`src/rtl/se_pal_4bits.sv`:
```
// Serial-to-parallel receiver for the 4-bit MSB-first link: sync marks the MSB, and each completed word lands on out/valid.
// Optional hold/acknowledge mode with overrun flag is enabled by defining SE_PAL_HOLD_EN.
module se_pal_4bits (
  input  logic       clk,
  input  logic       reset,
  input  logic       in,
  input  logic       sync,
  input  logic       ack,
  output logic [3:0] out,
  output logic       valid,
  output logic       busy,
  output logic       frame_err,
  output logic       overrun
);

  typedef enum logic {
    IDLE  = 1'b0,
    SHIFT = 1'b1
  } state_t;

  state_t     state_q, state_d;
  logic [1:0] cnt_q, cnt_d;
  logic [2:0] sh_q, sh_d;
  logic [3:0] out_q, out_d;
  logic       valid_q, valid_d;
  logic       frame_err_q, frame_err_d;
  logic       complete;

  always_comb begin
    state_d     = state_q;
    cnt_d       = cnt_q;
    sh_d        = sh_q;
    out_d       = out_q;
    frame_err_d = 1'b0;
    complete    = 1'b0;
    case (state_q)
      IDLE: begin
        if (sync) begin
          sh_d    = {sh_q[1:0], in};
          cnt_d   = 2'd1;
          state_d = SHIFT;
        end
      end
      SHIFT: begin
        // A sync mid-word restarts framing; the stale bits shift out naturally.
        if (sync) begin
          frame_err_d = 1'b1;
          sh_d        = {sh_q[1:0], in};
          cnt_d       = 2'd1;
        end else if (cnt_q == 2'd3) begin
          out_d    = {sh_q, in};
          complete = 1'b1;
          cnt_d    = 2'd0;
          state_d  = IDLE;
        end else begin
          sh_d  = {sh_q[1:0], in};
          cnt_d = cnt_q + 2'd1;
        end
      end
      default: begin
        state_d = IDLE;
        cnt_d   = 2'd0;
      end
    endcase
  end

`ifdef SE_PAL_HOLD_EN
  logic overrun_q, overrun_d;

  always_comb begin
    valid_d   = valid_q;
    overrun_d = overrun_q;
    if (complete) begin
      valid_d = 1'b1;
    end else if (ack) begin
      valid_d = 1'b0;
    end
    // Ack wins over a simultaneous overwrite: the consumer took the old word.
    if (ack) begin
      overrun_d = 1'b0;
    end else if (complete && valid_q) begin
      overrun_d = 1'b1;
    end
  end

  always_ff @(posedge clk) begin
    if (!reset) begin
      overrun_q <= 1'b0;
    end else begin
      overrun_q <= overrun_d;
    end
  end

  assign overrun = overrun_q;
`else
  logic unused_ack;

  always_comb begin
    valid_d = complete;
  end

  assign unused_ack = ack;
  assign overrun    = 1'b0;
`endif

  always_ff @(posedge clk) begin
    if (!reset) begin
      state_q     <= IDLE;
      cnt_q       <= 2'd0;
      sh_q        <= 3'd0;
      out_q       <= 4'd0;
      valid_q     <= 1'b0;
      frame_err_q <= 1'b0;
    end else begin
      state_q     <= state_d;
      cnt_q       <= cnt_d;
      sh_q        <= sh_d;
      out_q       <= out_d;
      valid_q     <= valid_d;
      frame_err_q <= frame_err_d;
    end
  end

  assign out       = out_q;
  assign valid     = valid_q;
  assign busy      = (state_q == SHIFT);
  assign frame_err = frame_err_q;

endmodule

```
`config.mk`:
```
export PLATFORM = ihp-sg13g2
export DESIGN_NAME = se_pal_4bits
export DESIGN_NICKNAME = d
export VERILOG_FILES = /design/src/rtl/se_pal_4bits.sv
export SDC_FILE = /design/constraint.sdc
export NUM_CORES = 1
export LEC_CHECK = 0
export ABC_AREA = 1
export BUFFER_PORTS_ARGS = -buffer_cell sg13g2_buf_4
export CORE_AREA = 17 17 80 83
export CTS_CLUSTER_DIAMETER = 80
export CTS_CLUSTER_SIZE = 7
export DETAILED_ROUTE_END_ITERATION = 8
export DIE_AREA = 0 0 97 100
export GPL_TIMING_DRIVEN = 0
export PLACE_DENSITY = 0.55
export SLEW_MARGIN = 15
export SYNTH_ARGS = -nofsm -noshare
export SYNTH_HDL_FRONTEND = slang
export SYNTH_SLANG_ARGS = --single-unit
```
`constraint.sdc`:
```
create_clock -name clk -period 0.8 [get_ports clk]
set_clock_uncertainty 0.15 [all_clocks]
set_input_delay 0.04 -clock clk [delete_from_list [all_inputs] [get_ports clk]]
set_output_delay 0.04 -clock clk [all_outputs]
set_load 0.01 [all_outputs]
```
==> key figures, run 1 <==
Synth
  • Post-synthesis sequential area ratio: 58.59%
  • Post-synthesis compound-gate area fraction: 8.137%
  • Number of flip-flops and latches in the synthesized netlist: 12
  • Gate count of the mapped netlist: 63
  • Portion of synthesized cell area occupied by the leading cell type: 58.59%
  • Simple-gate share of the synthesized area: 25.68%
  • Yosys Warn Count: 1
  • Number of different library cells in the post-synthesis netlist: 15
  • Top cell type by total area after synthesis: sg13g2_dfrbpq_1
  • Main area contributors after synthesis: sg13g2_dfrbpq_1 59%, sg13g2_nand2_1 12%, sg13g2_a21oi_1 6.3%
  • Parity-gate share of the synthesized area counting xor and xnor cells: 0%
  • Area of the mapped netlist: 1003 sq um
  • Synthesized area divided by synthesized cell count: 15.93 sq um
  • Largest family of logic cells by synthesized area: simple AND/OR/NAND/NOR gates
  • Mux cell area share after synthesis: 0%

Finish
  • Sequential standard cell area: 593.3 sq um
  • Total inserted antenna cells: 0
  • Final-stage net count: 108
  • Area of all placed cells without fillers: 1466 sq um
  • Most common cell after layout, fill and taps aside: sg13g2_tiehi
  • Combined area of the multi-input logic cells: 377.4 sq um
  • Proportion of layout cells with a drive suffix above 1: 36.27%
  • Commonest cells after routing, fill and taps aside: 12 x sg13g2_tiehi, 10 x sg13g2_nand2_1, 10 x sg13g2_buf_4
  • Synth-to-layout area growth: 46.11%
  • Core utilization of the finished layout: 38.85%
  • Fill count: 251

Global routing
  • Grt total ovfl: 0
  • Maximum number of pins on one net before global-route repair: 8
  • Number of global-route vias before repair: 493
  • Initial antenna violation count: 0
  • Global-route wire length before repair: 2.728 mm
  • GRT Resource Usage Total: 2.641%

Pwr
  • Leak pwr: 151.3 nW
  • Max IR drop VDD: 2919 uV
  • Pwr Total: 1.153 mW
  • Areal power density over the cells: 786.6 nW/um^2

Worst hold path
  • Number of instances on the worst hold path: 3
  • Class of the tightest hold or removal check: in2reg

Route
  • Number of antenna-violating nets in the routed design: 0
  • Routed wire length on Metal3: 738 um
  • WL Metal4: 3 um
  • Detailed Routing Iterations Pass 1: 2
  • WL per Instance: 16.72 um
  • DRT Metal2 WL: 964 um
  • Routed Wire Length: 1.705 mm
  • DR vias/cell: 4.539
  • Routed via count: 463
  • Post-detailed-route DRC marker count: 0
  • Detailed Route Iter0 Violations: 23

Die
  • Die area: 9700 sq um
  • Vert. Die Dim: 100 um
  • Tap Cells: 0
  • Initial Util: 26.59%
  • Die width: 97 um
  • Area of the core: 3774 sq um
  • Number of placement rows: 16
  • Number of placed I/O pins: 13

Clock network
  • Clock latency on the worst-skew pair: 0.17 ns
  • Clock tree from TritonCTS: done
  • Number of clock buffers inserted by TritonCTS: 3
  • Number of H-tree levels: 1
  • Clock Tree Root: sg13g2_buf_2
  • Number of sinks on the clock net: 12
  • Clock transition at the registers of the reported paths: 0.07 ns
  • Maximum root-to-sink buffer count: 2

STA
  • Max Transition Viols Final: 0
  • Fin Hold WS: -0.03287 ns
  • Shortest period the worst path allows: 0.8782 ns
  • Setup violation total in the final timing report: 10
  • Count of endpoints failing hold in the final timing report: 6
  • Setup repair after global routing missed its margin: yes
  • Final worst-path cycle share: 109.8%
  • Slew margin rel.: 94.96%
  • Number of max-fanout violations in the final report: 0
  • Transition at the pin with the smallest max-transition slack: 0.1264 ns
  • Achievable frequency: 1.139 GHz
  • Post-layout worst setup margin: -0.07819 ns

Place
  • Gp weighted congestion: 0.4516
  • Post-place setup slack: -0.1049 ns
  • Cell Area, Placed: 1230 sq um
  • Total of buffers placed on input and output ports: 10
  • Final HPWL from detailed placement: 1.121 mm

Critical path
  • Largest driver fanout on the critical path: 4
  • Worst EP arrival: 0.78 ns
  • Type of the worst setup path: reg2reg
  • R2R setup slack: -0.08 ns
  • Kind of start point of the critical path: flop
  • Required time of the critical path: 0.70 ns
  • R2r worst-path depth: 6
  • Critical Path End Type: flop

Status
  • Failing checks: hold timing, setup timing
  • Result of the run: finished, violations left

Run
  • Max-capacitance violation count: 0
==> power by group <==
| part | internal, mW | switching, mW |
|---|---|---|
| clock | 0.0889 | 0.116 |
| sequential | 0.832 | 0.00912 |
| combinational | 0.0541 | 0.0532 |
| total | 0.975 | 0.178 |
==> repair_timing <==
| item | CTS | global route |
|---|---|---|
| endpoints found under the setup margin | 9 | 12 |
| resized for setup | 5 | 10 |
| setup buffers | 9 | 2 |
| hold endpoints to repair | 12 | 5 |
| hold buffers | 2 | 2 |
| pin swaps | 4 | 6 |
==> synth_stat cells <==
cell type and n:
sg13g2_nor2_2 2, sg13g2_nand3_1 4, sg13g2_inv_4 1, sg13g2_a21oi_1 7
sg13g2_nor2_1 2, sg13g2_tielo 1, sg13g2_nand2_2 2, sg13g2_nor2b_2 3
sg13g2_o21ai_1 2, sg13g2_buf_1 1, sg13g2_nand2_1 16, sg13g2_tiehi 1
sg13g2_nor3_1 1, sg13g2_dfrbpq_1 12, sg13g2_inv_1 8
==> layer usage <==
metal   vias to the layer above  track usage, %  part of all wire, %
Metal2                      192           6.766                   57
Metal1                      269               -                    -
Metal5                        -               0                    0
Metal3                        2           4.178                   43
Metal4                        0               0                 0.18
==> stage by stage <==
| stage | std cells | TNS, ns |
|---|---|---|
| floorplan | 74 | -0.08965 |
| global placement | 84 | -0.5740 |
| detailed placement | 84 | -0.5766 |
| CTS | 99 | -0.4515 |
| global route | 102 | -1.206 |
| finish | 102 | -0.5864 |
==> path summary, 6_finish.rpt <==
kind	from	to
max reg2reg	busy	out[3]
min reg2reg	sh_q[2]	out[3]
min	reset	out[3]
max	busy	out[3]
==> registers in the layout, summed over array words and instances, names as in the netlist <==
| register | count |
|---|---|
| valid | 1 |
| frame_err | 1 |
| sh_q | 3 |
| busy | 1 |
| cnt_q | 2 |
| out | 4 |
==> cells by family (layout without fill, tap and decap cells) <==
logic type	Yosys count	count (layout)
other	2	13
buffers and inverters	10	38
AOI/OAI and AO/OA	9	9
and+or+nand+nor	30	30
DFF	12	12
==> layout make-up <==
cell class	count	area share (%)
sequential	12	40.47
multi-input combinational	39	25.74
timing repair buffer	24	20.67
tie	13	6.436
inverter	9	3.837
clock buffer	4	2.351
buffer	1	0.4950
==> critical path: stages, from the launching register on <==
cell and delay, ns:
sg13g2_dfrbpq_2 0.22, sg13g2_inv_4 0.03, sg13g2_nor2_2 0.08, sg13g2_inv_2 0.04
sg13g2_nor2_2 0.11, sg13g2_nand2_1 0.07, sg13g2_a21oi_1 0.06
Power figures use the tool's default switching activity.
==> run 2, diff against run 1 <==
--- a/config.mk
+++ b/config.mk
@@ -8,12 +8,13 @@
 export ABC_AREA = 1
 export BUFFER_PORTS_ARGS = -buffer_cell sg13g2_buf_4
 export CORE_AREA = 17 17 80 83
-export CTS_CLUSTER_DIAMETER = 80
+export CTS_CLUSTER_DIAMETER = 100
 export CTS_CLUSTER_SIZE = 7
 export DETAILED_ROUTE_END_ITERATION = 8
 export DIE_AREA = 0 0 97 100
 export GPL_TIMING_DRIVEN = 0
 export PLACE_DENSITY = 0.55
+export SETUP_SLACK_MARGIN = 0.1
 export SLEW_MARGIN = 15
 export SYNTH_ARGS = -nofsm -noshare
 export SYNTH_HDL_FRONTEND = slang
==> key figures, run 2 (synthesis gave the netlist of run 1 again) <==
Status
  • Result of the run: finished, violations left
  • Failing checks: hold timing, setup timing

Critical path
  • Cells along the critical path: inv_4 > nor2_2 > inv_1 > nor2_2 > nand2_1 > a21oi_1
  • Worst flop-to-flop path startpoint: busy
  • Required time of the critical path: 0.70 ns
  • Cell class contributing the biggest share of worst-path delay: simple AND/OR/NAND/NOR gates
  • R2r worst-path depth: 6
  • Sum of buffers and inverters on the critical path: 2
  • Critical Path Most Common Cell: sg13g2_nor2_2
  • R2R setup slack: -0.09 ns
  • Largest driver fanout on the critical path: 4
  • R2R Path End: out[2]
  • Slowest CP cell: sg13g2_dfrbpq_2
  • Worst EP arrival: 0.79 ns
  • Kind of start point of the critical path: flop
  • Peak per-stage delay on the critical path: 0.22 ns
  • Type of the worst setup path: reg2reg
  • Critical Path End Type: flop

Clock network
  • Clock latency on the worst-skew pair: 0.17 ns
  • Number of H-tree levels: 1
  • Clock Tree Root: sg13g2_buf_2
  • Clock transition at the registers of the reported paths: 0.07 ns
  • Number of clock buffers inserted by TritonCTS: 3
  • Count of hold-fix buffers inserted at cts: 1
  • Number of sinks on the clock net: 12
  • Maximum root-to-sink buffer count: 2
  • Clock tree from TritonCTS: done

STA
  • Post-layout worst setup margin: -0.09279 ns
  • Slew margin rel.: 93.84%
  • Summed negative setup slack over all endpoints: -0.5573 ns
  • Max Transition Viols Final: 0
  • Shortest period the worst path allows: 0.8928 ns
  • Transition at the pin with the smallest max-transition slack: 0.1545 ns
  • Final worst-path cycle share: 111.6%
  • Setup repair after global routing missed its margin: yes
  • Count of endpoints failing hold in the final timing report: 7
  • Achievable frequency: 1.120 GHz
  • Setup violation total in the final timing report: 11
  • Number of max-fanout violations in the final report: 0
  • Fin Hold WS: -0.1104 ns

Route
  • Routed wire length on Metal3: 677 um
  • Highest routed metal layer: Metal5
  • Detailed Route Iter0 Violations: 22
  • Number of antenna-violating nets in the routed design: 0
  • WL Metal4: 25 um
  • Routed Wire Length: 1.739 mm
  • DRT Metal2 WL: 1.018 mm
  • DR vias/cell: 4.608
  • Detailed Routing Iterations Pass 1: 4
  • Post-detailed-route DRC marker count: 0
  • WL per Instance: 17.05 um
  • Routed via count: 470

Place
  • Total of buffers placed on input and output ports: 10
  • Gp weighted congestion: 0.4513
  • Final HPWL from detailed placement: 1.108 mm
  • Cell Area, Placed: 1230 sq um

Pwr
  • Leak pwr: 149.7 nW
  • Clock share of power: 18.1%
  • Pwr Total: 1.177 mW
  • Switching power summed over all nets: 0.1883 mW
  • Max IR drop VDD: 6848 uV
  • Combinational fraction of design power: 10.6%
  • Int Pwr: 0.9889 mW
  • Areal power density over the cells: 777.1 nW/um^2
  • Switch share: 15.99%
  • Power share of the sequential group: 71.3%

Finish
  • Area of all placed cells without fillers: 1515 sq um
  • Combined area of the multi-input logic cells: 381.0 sq um
  • Core utilization of the finished layout: 40.14%
  • Fill count: 244
  • Synth-to-layout area growth: 50.99%
  • Sequential standard cell area: 600.6 sq um
  • Proportion of layout cells with a drive suffix above 1: 42.16%
  • Number of flip-flops in the largest register: 4
  • Commonest cells after routing, fill and taps aside: 12 x sg13g2_nand2_1, 12 x sg13g2_tiehi, 9 x sg13g2_buf_1
  • Total inserted antenna cells: 0
  • Final-stage net count: 108

Worst hold path
  • Endpoint of the worst hold path: sh_q[2]
  • Number of instances on the worst hold path: 3
  • Class of the tightest hold or removal check: in2reg
  • Start point of the worst hold path: reset

Die
  • Initial Util: 26.59%
  • Tap Cells: 0
  • Die area: 9700 sq um
  • Die width: 97 um
  • Number of placed I/O pins: 13
  • Number of placement rows: 16
  • Area of the core: 3774 sq um
  • Vert. Die Dim: 100 um

Global routing
  • Number of global-route vias before repair: 504
  • Grt total ovfl: 0
  • GRT Resource Usage Total: 2.808%
  • Maximum number of pins on one net before global-route repair: 8
  • Global-route wire length before repair: 2.858 mm
  • Initial antenna violation count: 0

Run
  • Max-capacitance violation count: 0
[run 2: cell types whose count changed in the layout (fill, tap and decap cells not counted), sizes merged]
cell	previous run	this run
buf	25	28
dlygate4sd3	4	1
[run 2: what timing repair did]
item | CTS | global route
pin swaps | 7 | 5
hold endpoints to repair | 12 | 7
resized for setup | 9 | 17
setup endpoints to repair | 11 | 17
setup buffers | 12 | 1
[run 2: tightest hold or removal path: stages]
cell and delay, ns:
sg13g2_buf_4 0.07, sg13g2_nand2_1 0.05, sg13g2_nor2b_2 0.03
[run 2: power groups by stage]
| stage | sequential (mW) | clock [mW] | combinational [mW] |
|---|---|---|---|
| 3_3_place_gp | 0.854 | 0 | 0.0753 |
| 6_report | 0.839 | 0.214 | 0.124 |
| 4_1_cts | 0.837 | 0.220 | 0.0954 |
| 2_1_floorplan | 0.854 | 0 | 0.0499 |
| 3_5_place_dp | 0.855 | 0 | 0.0754 |
| 5_1_grt | 0.837 | 0.254 | 0.138 |
[run 2: how the worst max path moves through the flow]
stage | startpoint | to | slack (ns) | cells after the start
after floorplan | busy | sh_q[0] | -0.02 | 5
after global placement | busy | sh_q[1] | -0.10 | 5
after detailed placement | cnt_q[0] | sh_q[1] | -0.10 | 5
after CTS | busy | out[2] | -0.07 | 6
after global routing | busy | out[2] | -0.15 | 6
final | busy | out[2] | -0.09 | 6
[run 2: layout make-up]
type                            instances  share of cell area (%)
Buffer                                  1                  0.4790
Clock buffer                            4                   2.275
Inverter                                9                   3.593
Multi-Input combinational cell         39                   25.15
Sequential cell                        12                   39.64
Tie cell                               13                   6.228
Timing Repair Buffer                   24                   22.63
[run 2: metrics by stage]
stage / setup WS [ns] / instances
6_report: -0.09279 / 102
5_1_grt: -0.1506 / 102
4_1_cts: -0.06646 / 101
3_5_place_dp: -0.1006 / 84
3_3_place_gp: -0.1008 / 84
2_1_floorplan: -0.01737 / 74
[run 2: per-layer routing]
| layer | vias up | track usage [%] |
|---|---|---|
| Metal4 | 2 | 0 |
| Metal1 | 268 | - |
| Metal3 | 4 | 4.368 |
| Metal5 | - | 0 |
| Metal2 | 196 | 7.299 |
==> run 3, diff against run 2 <==
--- a/config.mk
+++ b/config.mk
@@ -7,13 +7,13 @@
 export LEC_CHECK = 0
 export ABC_AREA = 1
 export BUFFER_PORTS_ARGS = -buffer_cell sg13g2_buf_4
-export CORE_AREA = 17 17 80 83
+export CORE_MARGIN = 17
+export CORE_UTILIZATION = 25
 export CTS_CLUSTER_DIAMETER = 100
 export CTS_CLUSTER_SIZE = 7
 export DETAILED_ROUTE_END_ITERATION = 8
-export DIE_AREA = 0 0 97 100
 export GPL_TIMING_DRIVEN = 0
-export PLACE_DENSITY = 0.55
+export PLACE_DENSITY = 0.54
 export SETUP_SLACK_MARGIN = 0.1
 export SLEW_MARGIN = 15
 export SYNTH_ARGS = -nofsm -noshare
==> key figures, run 3 (synthesis gave the netlist of run 1 again) <==
Die
  • Number of placed I/O pins: 13
  • Die area: 9477 sq um
  • Number of placement rows: 16
  • Die width: 97.35 um
  • Area of the core: 3803 sq um
  • Initial Util: 26.38%
  • Tap Cells: 0
  • Vert. Die Dim: 97.35 um

Critical path
  • Type of the worst setup path: reg2reg
  • Critical Path End Type: flop
  • R2R setup slack: -0.1 ns
  • Worst EP arrival: 0.80 ns
  • R2R Path End: out[3]
  • Required time of the critical path: 0.70 ns
  • R2r worst-path depth: 6
  • Kind of start point of the critical path: flop
  • Largest driver fanout on the critical path: 4
  • Worst flop-to-flop path startpoint: busy

STA
  • Setup violation total in the final timing report: 10
  • Setup repair after global routing missed its margin: yes
  • Number of max-fanout violations in the final report: 0
  • Slew margin rel.: 92.86%
  • Fin Hold WS: -0.1151 ns
  • Max Transition Viols Final: 0
  • Final worst-path cycle share: 111.9%
  • Post-layout worst setup margin: -0.09537 ns
  • Achievable frequency: 1.117 GHz
  • Transition at the pin with the smallest max-transition slack: 0.1791 ns
  • Shortest period the worst path allows: 0.8954 ns
  • Count of endpoints failing hold in the final timing report: 7

Clock network
  • Clock tree from TritonCTS: done
  • Number of sinks on the clock net: 12
  • Clock latency on the worst-skew pair: 0.17 ns
  • Count of hold-fix buffers inserted at cts: 1
  • Number of clock buffers inserted by TritonCTS: 3
  • Number of H-tree levels: 1
  • Clock Tree Root: sg13g2_buf_2
  • Clock transition at the registers of the reported paths: 0.08 ns
  • Maximum root-to-sink buffer count: 2

Worst hold path
  • Class of the tightest hold or removal check: in2reg
  • Start point of the worst hold path: reset
  • Endpoint of the worst hold path: sh_q[1]
  • Number of instances on the worst hold path: 3

Route
  • Number of antenna-violating nets in the routed design: 0
  • DRT Metal2 WL: 965 um
  • Routed via count: 458
  • WL Metal4: 43 um
  • Routed wire length on Metal3: 712 um
  • WL per Instance: 17.56 um
  • Detailed Routing Iterations Pass 1: 2
  • Detailed Route Iter0 Violations: 31
  • DR vias/cell: 4.673
  • Post-detailed-route DRC marker count: 0
  • Routed Wire Length: 1.721 mm

Status
  • Result of the run: finished, violations left
  • Failing checks: hold timing, setup timing

Finish
  • Most common cell after layout, fill and taps aside: sg13g2_tiehi
  • Number of flip-flops in the largest register: 4
  • Commonest cells after routing, fill and taps aside: 12 x sg13g2_tiehi, 10 x sg13g2_buf_4, 9 x sg13g2_nand2_2, 9 x sg13g2_nand2_1, 8 x sg13g2_buf_1
  • Area of all placed cells without fillers: 1422 sq um
  • Final-stage net count: 104
  • Synth-to-layout area growth: 41.77%
  • Proportion of layout cells with a drive suffix above 1: 45.92%
  • Total inserted antenna cells: 0
  • Fill count: 256

Place
  • Final HPWL from detailed placement: 1.144 mm
  • Cell Area, Placed: 1230 sq um
  • Post-place setup slack: -0.1067 ns
  • Total of buffers placed on input and output ports: 10
  • Gp weighted congestion: 0.4515

Global routing
  • Initial antenna violation count: 0
  • Maximum number of pins on one net before global-route repair: 9
  • Grt total ovfl: 0
  • Number of global-route vias before repair: 464
  • Global-route wire length before repair: 2.728 mm
  • GRT Resource Usage Total: 2.773%

Pwr
  • Areal power density over the cells: 811.3 nW/um^2
  • Max IR drop VDD: 5085 uV
  • Leak pwr: 154.3 nW

Run
  • Max-capacitance violation count: 0
## run 3: changes by cell type in the layout (fill, tap and decap cells not counted), sizes merged
cell and change:
buf -4
## run 3: worst max-delay path by stage
| stage | startpoint | end | slack [ns] | cells after the start |
|---|---|---|---|---|
| after CTS | busy | sh_q[1] | -0.08 | 5 |
| after detailed placement | cnt_q[0] | sh_q[1] | -0.11 | 5 |
| final | busy | out[3] | -0.1 | 6 |
| after global routing | cnt_q[1] | out[2] | -0.16 | 5 |
| after global placement | cnt_q[0] | sh_q[1] | -0.1 | 5 |
| after floorplan | busy | sh_q[0] | -0.02 | 5 |
## run 3: metal layers
metal | share of wire, % | up-vias | global-route usage, %
Metal4 | 2.5 | 0 | 0
Metal1 | - | 260 | -
Metal2 | 56 | 188 | 7.380
Metal5 | 0 | - | 0
Metal3 | 41 | 10 | 4.139
## run 3: critical path: stages, from the launching register on
cell,delay [ns]
sg13g2_dfrbpq_2,0.22
sg13g2_inv_4,0.03
sg13g2_nor2_2,0.08
sg13g2_inv_2,0.04
sg13g2_nor2_2,0.13
sg13g2_nand2_2,0.08
sg13g2_a21oi_2,0.06
## run 3: where the power goes
group	switching, mW	internal, mW
clock	0.126	0.0891
combinational	0.0517	0.0461
sequential	0.00955	0.831
total	0.187	0.967
## run 3: final cells by class
type	instances	area (sq um)	share of cell area [%]
plain buffers	1	7.258	0.5102
clock buffers	4	34.47	2.423
inverters	9	56.25	3.954
multi-input cells	39	397.4	27.93
flip-flops and latches	12	600.6	42.22
tie cells	13	94.35	6.633
repair buffers	20	232.2	16.33
## run 3: through the flow
stage	util, %	total power [mW]	instances	TNS (ns)
after floorplan	-	0.9038	74	-0.08965
after CTS	35.54	1.155	96	-0.6147
after detailed placement	32.35	0.9307	84	-0.6341
after global placement	32.35	0.9299	84	-0.5445
after global routing	37.40	1.196	98	-1.379
final	37.40	1.154	98	-0.7389
## run 3: timing repair
item / CTS / global route
gates resized for setup: 6 / 16
pin swaps: 4 / 9
setup endpoints to repair: 11 / 17
hold endpoints to repair: 12 / 7
setup buffers: 7 / 2
